$ cat src/rtl/sdram_dot_pkg.sv
`default_nettype none
// sdram_dot_pkg: shared state encoding and Avalon addressing helper for sdram_dot_master.
package sdram_dot_pkg;

  typedef enum logic [3:0] {
    S_IDLE   = 4'd0,
    S_RD_PIX = 4'd1,
    S_WT_PIX = 4'd2,
    S_RD_WGT = 4'd3,
    S_WT_WGT = 4'd4,
    S_ACC    = 4'd5,
    S_EMIT   = 4'd6,
    S_DONE   = 4'd7
  } state_t;

  // Byte distance between consecutive DATA_W-wide elements on the byte-addressed bus.
  function automatic int unsigned avalon_stride(input int unsigned data_w);
    return data_w / 8;
  endfunction

endpackage
`default_nettype wire

$ cat src/rtl/dot_mac.sv
`default_nettype none
// dot_mac: combinational signed multiply-accumulate of an unsigned pixel and a signed weight.
module dot_mac #(
  parameter int DATA_W = 16,
  parameter int ACC_W  = 40
) (
  input  logic [DATA_W-1:0] pix,
  input  logic [DATA_W-1:0] wgt,
  input  logic [ACC_W-1:0]  acc_in,
  output logic [ACC_W-1:0]  acc_out
);

  logic signed [2*DATA_W:0] prod;
  logic signed [ACC_W-1:0]  prod_ext;

  // Pixel gets a zero sign bit so the product is a true unsigned x signed result.
  assign prod     = $signed({1'b0, pix}) * $signed({wgt[DATA_W-1], wgt});
  assign prod_ext = ACC_W'(prod);
  assign acc_out  = acc_in + prod_ext;

endmodule
`default_nettype wire

$ cat src/rtl/sdram_dot_master.sv
`default_nettype none
// sdram_dot_master: Avalon-MM read master producing NUM_NEURONS signed dot products of one image.
// Optional build macro SKIP_ZERO_EN: zero pixels skip their weight read and accumulate.
module sdram_dot_master
  import sdram_dot_pkg::*;
#(
  parameter int                DATA_W      = 16,
  parameter int                ADDR_W      = 32,
  parameter int                VEC_LEN     = 784,
  parameter int                NUM_NEURONS = 10,
  parameter int                ACC_W       = 40,
  parameter logic [ADDR_W-1:0] PIX_BASE    = '0,
  parameter logic [ADDR_W-1:0] WGT_BASE    = ADDR_W'(32'h0400_0000)
) (
  input  logic                           clk,
  input  logic                           reset_n,
  input  logic                           startSig,
  output logic                           doneSig,
  output logic                           read_n,
  output logic                           write_n,
  output logic                           chipselect,
  output logic [DATA_W/8-1:0]            byteenable,
  output logic [ADDR_W-1:0]              address,
  input  logic                           waitrequest,
  input  logic                           readdatavalid,
  input  logic [DATA_W-1:0]              readdata,
  output logic [ACC_W-1:0]               result,
  output logic [$clog2(NUM_NEURONS):0]   result_idx,
  output logic                           result_valid,
  output logic [3:0]                     s
);

  localparam int                IW     = $clog2(VEC_LEN + 1);
  localparam int                NW     = $clog2(NUM_NEURONS) + 1;
  localparam logic [IW-1:0]     I_LAST = IW'(VEC_LEN - 1);
  localparam logic [NW-1:0]     N_LAST = NW'(NUM_NEURONS - 1);
  localparam logic [ADDR_W-1:0] STRIDE = ADDR_W'(avalon_stride(DATA_W));

  state_t            state;
  logic [IW-1:0]     i;
  logic [NW-1:0]     n;
  logic [ACC_W-1:0]  acc;
  logic [ACC_W-1:0]  mac_out;
  logic [DATA_W-1:0] pix;
  logic [DATA_W-1:0] wgt;
  logic [ADDR_W-1:0] pix_addr_next;
  logic [ADDR_W-1:0] wgt_addr;
  logic              last_i;

  dot_mac #(
    .DATA_W (DATA_W),
    .ACC_W  (ACC_W)
  ) u_mac (
    .pix     (pix),
    .wgt     (wgt),
    .acc_in  (acc),
    .acc_out (mac_out)
  );

  assign pix_addr_next = PIX_BASE + (ADDR_W'(i) + ADDR_W'(1)) * STRIDE;
  assign wgt_addr      = WGT_BASE + (ADDR_W'(n) * ADDR_W'(VEC_LEN) + ADDR_W'(i)) * STRIDE;
  assign last_i        = (i == I_LAST);
  assign write_n       = 1'b1;
  assign s             = state;

  always_ff @(posedge clk) begin
    if (!reset_n) begin
      state        <= S_IDLE;
      read_n       <= 1'b1;
      chipselect   <= 1'b0;
      byteenable   <= '0;
      address      <= '0;
      doneSig      <= 1'b0;
      result       <= '0;
      result_idx   <= '0;
      result_valid <= 1'b0;
      i            <= '0;
      n            <= '0;
      acc          <= '0;
      pix          <= '0;
      wgt          <= '0;
    end else begin
      result_valid <= 1'b0;
      case (state)
        S_IDLE: begin
          i   <= '0;
          n   <= '0;
          acc <= '0;
          if (startSig) begin
            state      <= S_RD_PIX;
            read_n     <= 1'b0;
            chipselect <= 1'b1;
            byteenable <= '1;
            address    <= PIX_BASE;
          end
        end
        S_RD_PIX: begin
          if (!waitrequest) begin
            state  <= S_WT_PIX;
            read_n <= 1'b1;
          end
        end
        S_WT_PIX: begin
          if (readdatavalid) begin
            pix <= readdata;
`ifdef SKIP_ZERO_EN
            // Zero pixel contributes nothing: advance exactly as the accumulate step would.
            if (readdata == '0) begin
              if (last_i) begin
                state        <= S_EMIT;
                result       <= acc;
                result_idx   <= n;
                result_valid <= 1'b1;
              end else begin
                i       <= i + IW'(1);
                state   <= S_RD_PIX;
                read_n  <= 1'b0;
                address <= pix_addr_next;
              end
            end else begin
              state   <= S_RD_WGT;
              read_n  <= 1'b0;
              address <= wgt_addr;
            end
`else
            state   <= S_RD_WGT;
            read_n  <= 1'b0;
            address <= wgt_addr;
`endif
          end
        end
        S_RD_WGT: begin
          if (!waitrequest) begin
            state  <= S_WT_WGT;
            read_n <= 1'b1;
          end
        end
        S_WT_WGT: begin
          if (readdatavalid) begin
            wgt   <= readdata;
            state <= S_ACC;
          end
        end
        S_ACC: begin
          acc <= mac_out;
          // Result is staged on entry so result_valid is high during the EMIT cycle itself.
          if (last_i) begin
            state        <= S_EMIT;
            result       <= mac_out;
            result_idx   <= n;
            result_valid <= 1'b1;
          end else begin
            i       <= i + IW'(1);
            state   <= S_RD_PIX;
            read_n  <= 1'b0;
            address <= pix_addr_next;
          end
        end
        S_EMIT: begin
          acc <= '0;
          i   <= '0;
          if (n == N_LAST) begin
            state      <= S_DONE;
            doneSig    <= 1'b1;
            chipselect <= 1'b0;
            byteenable <= '0;
          end else begin
            n       <= n + NW'(1);
            state   <= S_RD_PIX;
            read_n  <= 1'b0;
            address <= PIX_BASE;
          end
        end
        S_DONE: begin
          if (!startSig) begin
            state   <= S_IDLE;
            doneSig <= 1'b0;
          end
        end
        default: state <= S_IDLE;
      endcase
    end
  end

endmodule
`default_nettype wire

$ cat config.mk
export PLATFORM = ihp-sg13g2
export DESIGN_NAME = sdram_dot_master
export DESIGN_NICKNAME = d
export VERILOG_FILES = /design/src/rtl/sdram_dot_pkg.sv /design/src/rtl/dot_mac.sv /design/src/rtl/sdram_dot_master.sv
export SDC_FILE = /design/constraint.sdc
export NUM_CORES = 1
export LEC_CHECK = 0
export BUFFER_PORTS_ARGS = -buffer_cell sg13g2_buf_2
export CAP_MARGIN = 0
export CORE_MARGIN = 35
export CORE_UTILIZATION = 55
export DETAILED_ROUTE_END_ITERATION = 8
export PLACE_DENSITY = 0.79
export SKIP_CTS_REPAIR_TIMING = 1
export SYNTH_ARGS = -nofsm -noshare
export SYNTH_HDL_FRONTEND = slang
export SYNTH_HIERARCHICAL = 1
export SYNTH_SLANG_ARGS = --single-unit
$ cat constraint.sdc
create_clock -name clk -period 12.4 [get_ports clk]
set_input_delay 2.48 -clock clk [delete_from_list [all_inputs] [get_ports clk]]
set_output_delay 2.48 -clock clk [all_outputs]
set_load 0.05 [all_outputs]
==> results of run 1 <==
cells in the mapped netlist (73+ instances only):
| cell | number |
|---|---|
| sg13g2_buf_2 | 78 |
| sg13g2_a22oi_1 | 128 |
| sg13g2_nand2b_1 | 103 |
| sg13g2_nand2_1 | 605 |
| sg13g2_xnor2_1 | 391 |
| sg13g2_buf_1 | 241 |
| sg13g2_o21ai_1 | 290 |
| sg13g2_and2_1 | 107 |
| sg13g2_xor2_1 | 150 |
| sg13g2_a21o_1 | 81 |
| sg13g2_a21oi_1 | 285 |
| sg13g2_nand3_1 | 73 |
| sg13g2_dfrbpq_1 | 155 |
| sg13g2_inv_1 | 106 |
| sg13g2_nor2_1 | 246 |
per-stage QoR:
step	setup slack (ps)	std cells	total power, W
after floorplan	7120	3727	0.00107
after global placement	5860	3650	0.00115
after detailed placement	5710	3650	0.00115
after CTS	5720	3704	0.00172
after global routing	4730	3704	0.00179
final	5480	3704	0.00172
worst paths after layout:
kind / start / end / slack [ps] / depth (start not counted)
setup / recovery: wgt[4] / result[33] / 5480 / 37
hold / removal: result_idx[0] / result_idx[0] / 290 / 2
setup reg to reg: wgt[4] / result[33] / 5480 / 37
hold reg to reg: result_idx[0] / result_idx[0] / 290 / 2
flip-flops by register name (all words and copies together), names as in the netlist:
name and count:
result_valid 1, wgt 16, result_idx 5, result 40
byteenable 1, address 16, s 3, doneSig 1
acc 40, pix 16, read_n 1, i 10
n 5
critical path, delay by kind of cell (launching register included):
family	cells	cell delay (ps)
XOR/XNOR	6	1360
buffers and inverters	4	800
multiplexers	1	200
AO/OA/AOI/OAI	16	2480
AND/OR/NAND/NOR	10	1640
flip-flops	1	260
cell families after synthesis:
kind of cell / Yosys count / share of synthesized area
flip-flops: 155 / 0.183
other: 2 / 0.000350
AO/OA/AOI/OAI: 856 / 0.209
XOR/XNOR: 541 / 0.189
multiplexers: 34 / 0.0149
AND/OR/NAND/NOR: 1476 / 0.300
buffers and inverters: 492 / 0.103
power breakdown:
group          internal, W  switching (W)
Sequential        0.000715      0.0000215
Combinational     0.000128       0.000292
Clock             0.000384       0.000176
Total              0.00123       0.000489
metal layers:
metal	GRT usage	up-vias	share of wire
Metal1	-	12100	-
Metal2	0.219	10600	0.50
Metal3	0.152	668	0.46
Metal4	0.00121	6	0.046
Metal5	0	-	0.00014
layout make-up:
type / count / area (um2) / area share
clock buffer: 49 / 1500 / 0.0350
inverter: 106 / 577 / 0.0134
multi-input combinational: 2907 / 29600 / 0.689
timing repair buffer: 309 / 2410 / 0.0560
tie: 173 / 1260 / 0.0292
sequential: 155 / 7590 / 0.177
clock inverter: 5 / 27.2 / 0.000634
==> results.yml, run 1 <==
sta:
  rsz0062_at_grt: "false"
  finalHoldViolCount: 0
  period_share: 0.558
  fin_worst_skew_ps: 26.2
  report.final.slew_viol_count: 0
  fanout_violations: 1
  hold_slack_ps: 294
  final.setup.tns_ps: 0
  tightestPinTransition_ps: 617
  slew_headroom: 0.754
  period_needed_ps: 6920
  max_freq_mhz: 144
  finalSetupViolCount: 0
finish:
  antenna_cells: 0
  fillers: 4270
  area_delta_synth_final_pct: 3.61
  fin_nets: 3722
  drive_gt1_frac: 0.0432
  most_common_cell_after_layout_fill_and_taps_aside: "sg13g2_nand2_1"
  finish.utilization: 0.584
  design_area_um2: 42900
  mostFrequentLayoutCells: "605 x sg13g2_nand2_1, 391 x sg13g2_xnor2_1, 290 x sg13g2_o21ai_1"
clocking:
  cts_bufs_inserted: 49
  cts_tree: "done"
  htreeDepth: 5
  clk_transition_reported_paths_ps: 30
  ctsRootBufferMaster: "sg13g2_buf_8"
  cts-root-to-sink-buffers: 3
  clock_sink_count: 155
  clock_latency_ps: 400
flow_run:
  timing.max_cap.violations: 0
critical_path:
  slowest_delay_ps: 350
  cp_common_cell: "sg13g2_o21ai_1"
  cp-start-kind: "flop"
  critPathArrivalTime_ps: 7180
  cell_at_the_slowest_stage_of_the_critical_path: "sg13g2_xnor2_1"
  worst-endpoint-required_ps: 12650
  worst_setup_path_end_kind: "flop"
  timing.critical_path.fanout_max: 8
  criticalPathCategory: "flop to flop"
place:
  detailedPlacementHpwl_um: 69400
  routabilityCongestion: 0.522
  numPortBuffers: 90
  placement.cell_area_um2: 41400
power:
  power_density_nw_per_um2: 40.0
  max_vdd_drop_mv: 1.08
  leakage_power_figure_nw: 2080
drt:
  avgRoutedWirePerCell_um: 23.0
  metal3RoutedLength_um: 38800
  ant_nets: 0
  detail_route.first_pass.iterations: 5
  detail_route.drc_violations: 0
  wl_metal2_um: 42400
  detail_route.wirelength_um: 85200
  drt_initial_violations: 1400
  routed-via-count: 23300
  vias_per_cell: 6.30
  metal4WireLength_um: 3920
die:
  die_area_um2: 119000
  chipHeight_um: 345
  start_util: 0.563
  design.core.area_um2: 73600
  num_io_pins: 109
  num_tap_cells: 0
  num_rows: 71
  floorplan.die.width_um: 345
yosys:
  post_synth_inst_count: 3556
  synth.ff_latch_count: 155
  synthDistinctLibCells: 38
  yosys-top-cells-area: "sg13g2_dfrbpq_1 18%, sg13g2_xnor2_1 14%, sg13g2_nand2_1 11%"
  synth_ff_type: "sg13g2_dfrbpq_1"
  synth_top_area_frac: 0.183
  synth.yosys.seq_area_share: 0.183
  synthesis.area_per_instance_um2: 11.7
  yosysWarnings: 4
  yosys.area.top_type: "sg13g2_dfrbpq_1"
  mappedNetlistArea_um2: 41400
global_routing:
  initial_antenna_violation_count: 0
  grt_start_max_net_pins: 17
  grt_pass1_wl_um: 135000
  number_of_global_route_vias_before_repair: 22100
  grt_overflow_total: 0
  grt_util_all_layers: 0.0915
status:
  violated_checks: "fanout limit"
  run_status: "complete, but fails checks"
hold_path:
  min_path_type: "flop to flop"
Note: power is estimated with default switching activity, not from simulation.
==> run 2: changes to the inputs <==
- PLACE_DENSITY: 0.79 -> 0.82
- clock period: 12.4 -> 5.86 ns (I/O delays scaled with it)
==> run 2 against run 1 <==
Effect of this change:
- the flow finishes with violations (fanout limit, setup timing)
- cell count increased by 7.6%
- clock power increased by 110%
- critical path type unchanged
- largest power group unchanged
- combinational power increased by 130%
- sequential share of layout area decreased by 0.98 points
==> results.yml, run 2 (synthesized netlist as in run 1, its figures left out) <==
power:
  sequentialPowerShare: 0.421
  pwr-share-comb: 0.256
  internal_power_w: 0.00264
  leakage_power_figure_nw: 1970
  max_vdd_drop_mv: 3.85
  power_density_nw_per_um2: 81.2
  clkPwrFrac: 0.322
  switching_share: 0.287
  switchingPower_w: 0.00106
clocking:
  cts_bufs_inserted: 49
  clock_latency_ps: 390
  ctsRootBufferMaster: "sg13g2_buf_8"
  clk_transition_reported_paths_ps: 30
  htreeDepth: 5
  clock_sink_count: 155
  cts_tree: "done"
  cts-root-to-sink-buffers: 3
finish:
  fillers: 4039
  most_common_cell_after_layout_fill_and_taps_aside: "sg13g2_nand2_1"
  drive_gt1_frac: 0.0803
  area_delta_synth_final_pct: 10.1
  biggestRegsByFlops: "acc (40), result (40)"
  fin_nets: 4003
  stdcell_count: 3985
  mostFrequentLayoutCells: "596 x sg13g2_nand2_1, 397 x sg13g2_buf_1, 391 x sg13g2_xnor2_1"
  antenna_cells: 0
critical_path:
  timing.reg2reg.setup_slack_ps: -130
  worstSetupStartpoint: "pix[6]"
  cp_num_cells: 39
  cp_common_cell: "sg13g2_xnor2_1"
  cell_at_the_slowest_stage_of_the_critical_path: "sg13g2_dfrbpq_1"
  capture_point_of_the_critical_path: "acc[37]"
  crit-reg2reg-capture: "acc[37]"
  cp-start-kind: "flop"
  critPathBufInv: 6
  worst-endpoint-required_ps: 6110
  critPathArrivalTime_ps: 6240
  criticalPathCategory: "flop to flop"
  path_delay_family: "compound AO/OA/AOI/OAI gates"
  depth_of_the_worst_register_to_register_path: 39
  worstReg2RegStart: "pix[6]"
  slowest_delay_ps: 270
  timing.critical_path.fanout_max: 8
  worst_setup_path_end_kind: "flop"
global_routing:
  number_of_global_route_vias_before_repair: 22300
  grt_pass1_wl_um: 138000
  grt.metal4_usage: 0.00213
  initial_antenna_violation_count: 0
  grt.busiest_layer: "Metal2"
  metal3_usage: 0.149
  grt.metal2_usage: 0.229
  grt_util_all_layers: 0.0932
  grt_start_max_net_pins: 17
  grt_overflow_total: 0
drt:
  wl_metal2_um: 44900
  metal3RoutedLength_um: 39100
  detail_route.drc_violations: 0
  routed-via-count: 24800
  avgRoutedWirePerCell_um: 22.5
  metal4WireLength_um: 5790
  ant_nets: 0
  vias_per_cell: 6.22
  detail_route.first_pass.iterations: 5
  detail_route.wirelength_um: 89900
  drt_initial_violations: 1559
place:
  numPortBuffers: 90
  detailedPlacementHpwl_um: 71300
  placed_cells: 3757
  routabilityCongestion: 0.530
sta:
  report.final.slew_viol_count: 0
  finalHoldViolCount: 0
  tightestPinTransition_ps: 623
  rsz0062_at_grt: "true"
  slew_headroom: 0.751
  period_needed_ps: 5990
  fin_ws_ps: -126
  final.setup.tns_ps: -666
  fanout_violations: 1
  max_freq_mhz: 167
  fin_worst_skew_ps: 14.0
  period_share: 1.02
  finalSetupViolCount: 12
die:
  die_area_um2: 119000
  design.core.area_um2: 73600
  chipHeight_um: 345
  num_tap_cells: 0
  num_rows: 71
  floorplan.die.width_um: 345
  start_util: 0.563
  num_io_pins: 109
status:
  violated_checks: "fanout limit, setup timing"
  run_status: "complete, but fails checks"
hold_path:
  min_path_type: "flop to flop"
flow_run:
  timing.max_cap.violations: 0
## run 2: cell types whose count changed in the layout (fill, tap and decap cells not counted), moves of 11 or more
cell / change
sg13g2_buf_1: +178
sg13g2_buf_8: +13
sg13g2_buf_4: +11
sg13g2_a21oi_1: -14
sg13g2_buf_2: +79
sg13g2_a21oi_2: +14
sg13g2_dfrbpq_2: +16
sg13g2_dfrbpq_1: -16
## run 2: routing by layer
| layer | vias up | part of all wire |
|---|---|---|
| Metal5 | - | 0.00047 |
| Metal1 | 12600 | - |
| Metal3 | 982 | 0.44 |
| Metal2 | 11200 | 0.50 |
| Metal4 | 14 | 0.064 |
## run 2: worst min path at each step
stage               start    endpoint  slack (ps)  cells after the start
6_report       result[15]  result[15]         290                      2
5_1_grt        address[5]  address[5]         310                      2
4_1_cts         result[8]   result[8]         300                      2
3_5_place_dp    result[8]   result[8]         290                      2
3_3_place_gp   address[7]  address[7]         280                      2
2_1_floorplan     pix[13]     pix[13]         280                      2
## run 2: worst register-to-register path, delay by kind of cell (launching register included)
kind,cells,stage delay [ps]
AO/OA/AOI/OAI,14,1920
XOR/XNOR,9,1640
AND/OR/NAND/NOR,9,1090
buffers and inverters,6,790
flip-flops,1,270
multiplexers,1,120
## run 2: power by group through the flow
stage                     sequential (W)  combinational (W)  clock, W
after floorplan                  0.00160           0.000678         0
after global placement           0.00157           0.000884         0
after detailed placement         0.00157           0.000896         0
after CTS                        0.00156           0.000900   0.00121
after global routing             0.00157            0.00104   0.00126
final                            0.00156           0.000950   0.00119
## run 2: final cells by class
type / count / area [um2] / share of cell area
Clock buffer: 49 / 1500 / 0.0330
Clock inverter: 5 / 27.2 / 0.000596
Inverter: 106 / 579 / 0.0127
Multi-Input combinational cell: 2907 / 29800 / 0.652
Sequential cell: 155 / 7620 / 0.167
Tie cell: 173 / 1260 / 0.0275
Timing Repair Buffer: 590 / 4880 / 0.107
## run 2: stage by stage
| step | power, W | util | setup WS (ps) | hold WS [ps] | instance area, um2 |
|---|---|---|---|---|---|
| after floorplan | 0.00227 | - | 575 | 276 | 42700 |
| final | 0.00371 | 0.620 | -126 | 294 | 45600 |
| after CTS | 0.00367 | 0.596 | -324 | 299 | 43800 |
| after global routing | 0.00387 | 0.620 | -569 | 310 | 45600 |
| after global placement | 0.00245 | 0.575 | -77.0 | 282 | 42300 |
| after detailed placement | 0.00247 | 0.575 | -259 | 291 | 42300 |
==> run 3: changes to the inputs <==
- CTS_CLUSTER_DIAMETER: unset -> 40
- MAX_ROUTING_LAYER: unset -> Metal4
==> run 3 against run 2 <==
Effect of this change:
- the run still ends with fanout limit, setup timing unresolved
- clock power hardly changed
- sequential share of layout area hardly changed
- maximum frequency is 0.76% lower
- final area hardly changed
- cell count hardly changed
- global-route usage is 3.5 points higher
- setup slack worse by 46 ps
- combinational power is 0.6% higher
- die area stayed put
- non-clock buffer count is 2 higher
==> results.yml, run 3 (synthesized netlist as in run 1, its figures left out) <==
drt:
  drt_initial_violations: 1646
  vias_per_cell: 6.22
  ant_nets: 0
  metal4WireLength_um: 5890
  metal3RoutedLength_um: 39200
  detail_route.drc_violations: 0
  wl_metal2_um: 45200
  detail_route.wirelength_um: 90300
  routed-via-count: 24800
  detail_route.first_pass.iterations: 5
  avgRoutedWirePerCell_um: 22.6
die:
  design.core.area_um2: 73600
  num_tap_cells: 0
  chipHeight_um: 345
  die_area_um2: 119000
  num_rows: 71
  start_util: 0.563
  floorplan.die.width_um: 345
  num_io_pins: 109
critical_path:
  critPathArrivalTime_ps: 6290
  timing.reg2reg.setup_slack_ps: -170
  cp_common_cell: "sg13g2_o21ai_1"
  cp-start-kind: "flop"
  criticalPathCategory: "flop to flop"
  worst_setup_path_end_kind: "flop"
  cell_at_the_slowest_stage_of_the_critical_path: "sg13g2_a221oi_1"
  slowest_delay_ps: 250
  timing.critical_path.fanout_max: 8
  critPathBufInv: 7
  worstSetupStartpoint: "wgt[5]"
  worst-endpoint-required_ps: 6110
  worstReg2RegStart: "wgt[5]"
  path_delay_family: "compound AO/OA/AOI/OAI gates"
power:
  power_density_nw_per_um2: 81.4
  clkPwrFrac: 0.322
  pwr-share-comb: 0.257
  finalPower_w: 0.00371
  switchingPower_w: 0.00107
  max_vdd_drop_mv: 3.85
  leakage_power_figure_nw: 1960
  switching_share: 0.288
  sequentialPowerShare: 0.420
  internal_power_w: 0.00264
finish:
  fin_nets: 4005
  design_area_um2: 45700
  mostFrequentLayoutCells: "596 x sg13g2_nand2_1, 398 x sg13g2_buf_1, 391 x sg13g2_xnor2_1"
  multi_input_comb_area_um2: 29800
  seqCellArea_um2: 7620
  fillers: 4038
  biggestRegsByFlops: "acc (40), result (40)"
  stdcell_count: 3987
  antenna_cells: 0
  area_delta_synth_final_pct: 10.2
  drive_gt1_frac: 0.0803
  most_common_cell_after_layout_fill_and_taps_aside: "sg13g2_nand2_1"
place:
  placed_cells: 3757
  detailedPlacementHpwl_um: 71300
  numPortBuffers: 90
  routabilityCongestion: 0.657
  placement.cell_area_um2: 42300
  post-place-ws_ps: -259
global_routing:
  grt_start_max_net_pins: 17
  initial_antenna_violation_count: 0
  grt_util_all_layers: 0.129
  grt_overflow_total: 0
  grt_pass1_wl_um: 138000
  number_of_global_route_vias_before_repair: 22400
hold_path:
  min_path_type: "flop to flop"
  worst_hold_startpoint: "result[20]"
sta:
  fin_ws_ps: -172
  fanout_violations: 1
  finalSetupViolCount: 11
  rsz0062_at_grt: "true"
  period_needed_ps: 6030
  slew_headroom: 0.761
  tightestPinTransition_ps: 600
  period_share: 1.03
  fin_worst_skew_ps: 14.4
  finalHoldViolCount: 0
  report.final.slew_viol_count: 0
  max_freq_mhz: 166
status:
  violated_checks: "fanout limit, setup timing"
  run_status: "complete, but fails checks"
clocking:
  cts-root-to-sink-buffers: 3
  clk_transition_reported_paths_ps: 30
  htreeDepth: 5
  ctsRootBufferMaster: "sg13g2_buf_8"
  cts_tree: "done"
  cts_bufs_inserted: 49
  clock_sink_count: 155
  clock_latency_ps: 400
flow_run:
  timing.max_cap.violations: 0
run 3: cell types whose count changed in the layout (fill, tap and decap cells not counted), sizes merged:
| cell | before | now |
|---|---|---|
| buf | 639 | 641 |
run 3: final cells by class:
type                            instances  share of cell area
Clock buffer                           49              0.0329
Clock inverter                          5            0.000596
Inverter                              106              0.0127
Multi-Input combinational cell       2907               0.652
Sequential cell                       155               0.167
Tie cell                              173              0.0275
Timing Repair Buffer                  592               0.108
run 3: path summary, 6_finish.rpt:
path	to	depth (start not counted)
setup / recovery	acc[37]	41
setup reg to reg	acc[37]	41
hold reg to reg	result[20]	2
hold / removal	result[20]	2
run 3: stage by stage:
stage	TNS (ps)	hold slack [ps]	util
after floorplan	0	276	-
after global placement	-562	282	0.575
after detailed placement	-3600	291	0.575
after CTS	-3630	299	0.596
after global routing	-9640	310	0.621
final	-1040	294	0.621
run 3: per-layer routing:
metal	part of all wire	GRT usage	vias to the layer above
Metal1	-	-	12600
Metal2	0.50	0.230	11200
Metal3	0.43	0.149	974
Metal4	0.065	0.00202	0
Metal5	0	-	-
run 3: worst reg2reg max path, delay by kind of cell, from the launching register on:
kind | cells | stage delay, ps
AOI/OAI and AO/OA | 18 | 2560
muxes | 1 | 160
DFF | 1 | 240
and+or+nand+nor | 12 | 1730
buffers and inverters | 7 | 810
xor gates and xnor gates | 3 | 390
run 3: power by group through the flow:
stage / logic (W) / clock network (W) / registers [W]
finish: 0.000956 / 0.00120 / 0.00156
global route: 0.00104 / 0.00126 / 0.00157
CTS: 0.000900 / 0.00121 / 0.00156
detailed placement: 0.000896 / 0 / 0.00157
global placement: 0.000884 / 0 / 0.00157
floorplan: 0.000678 / 0 / 0.00160
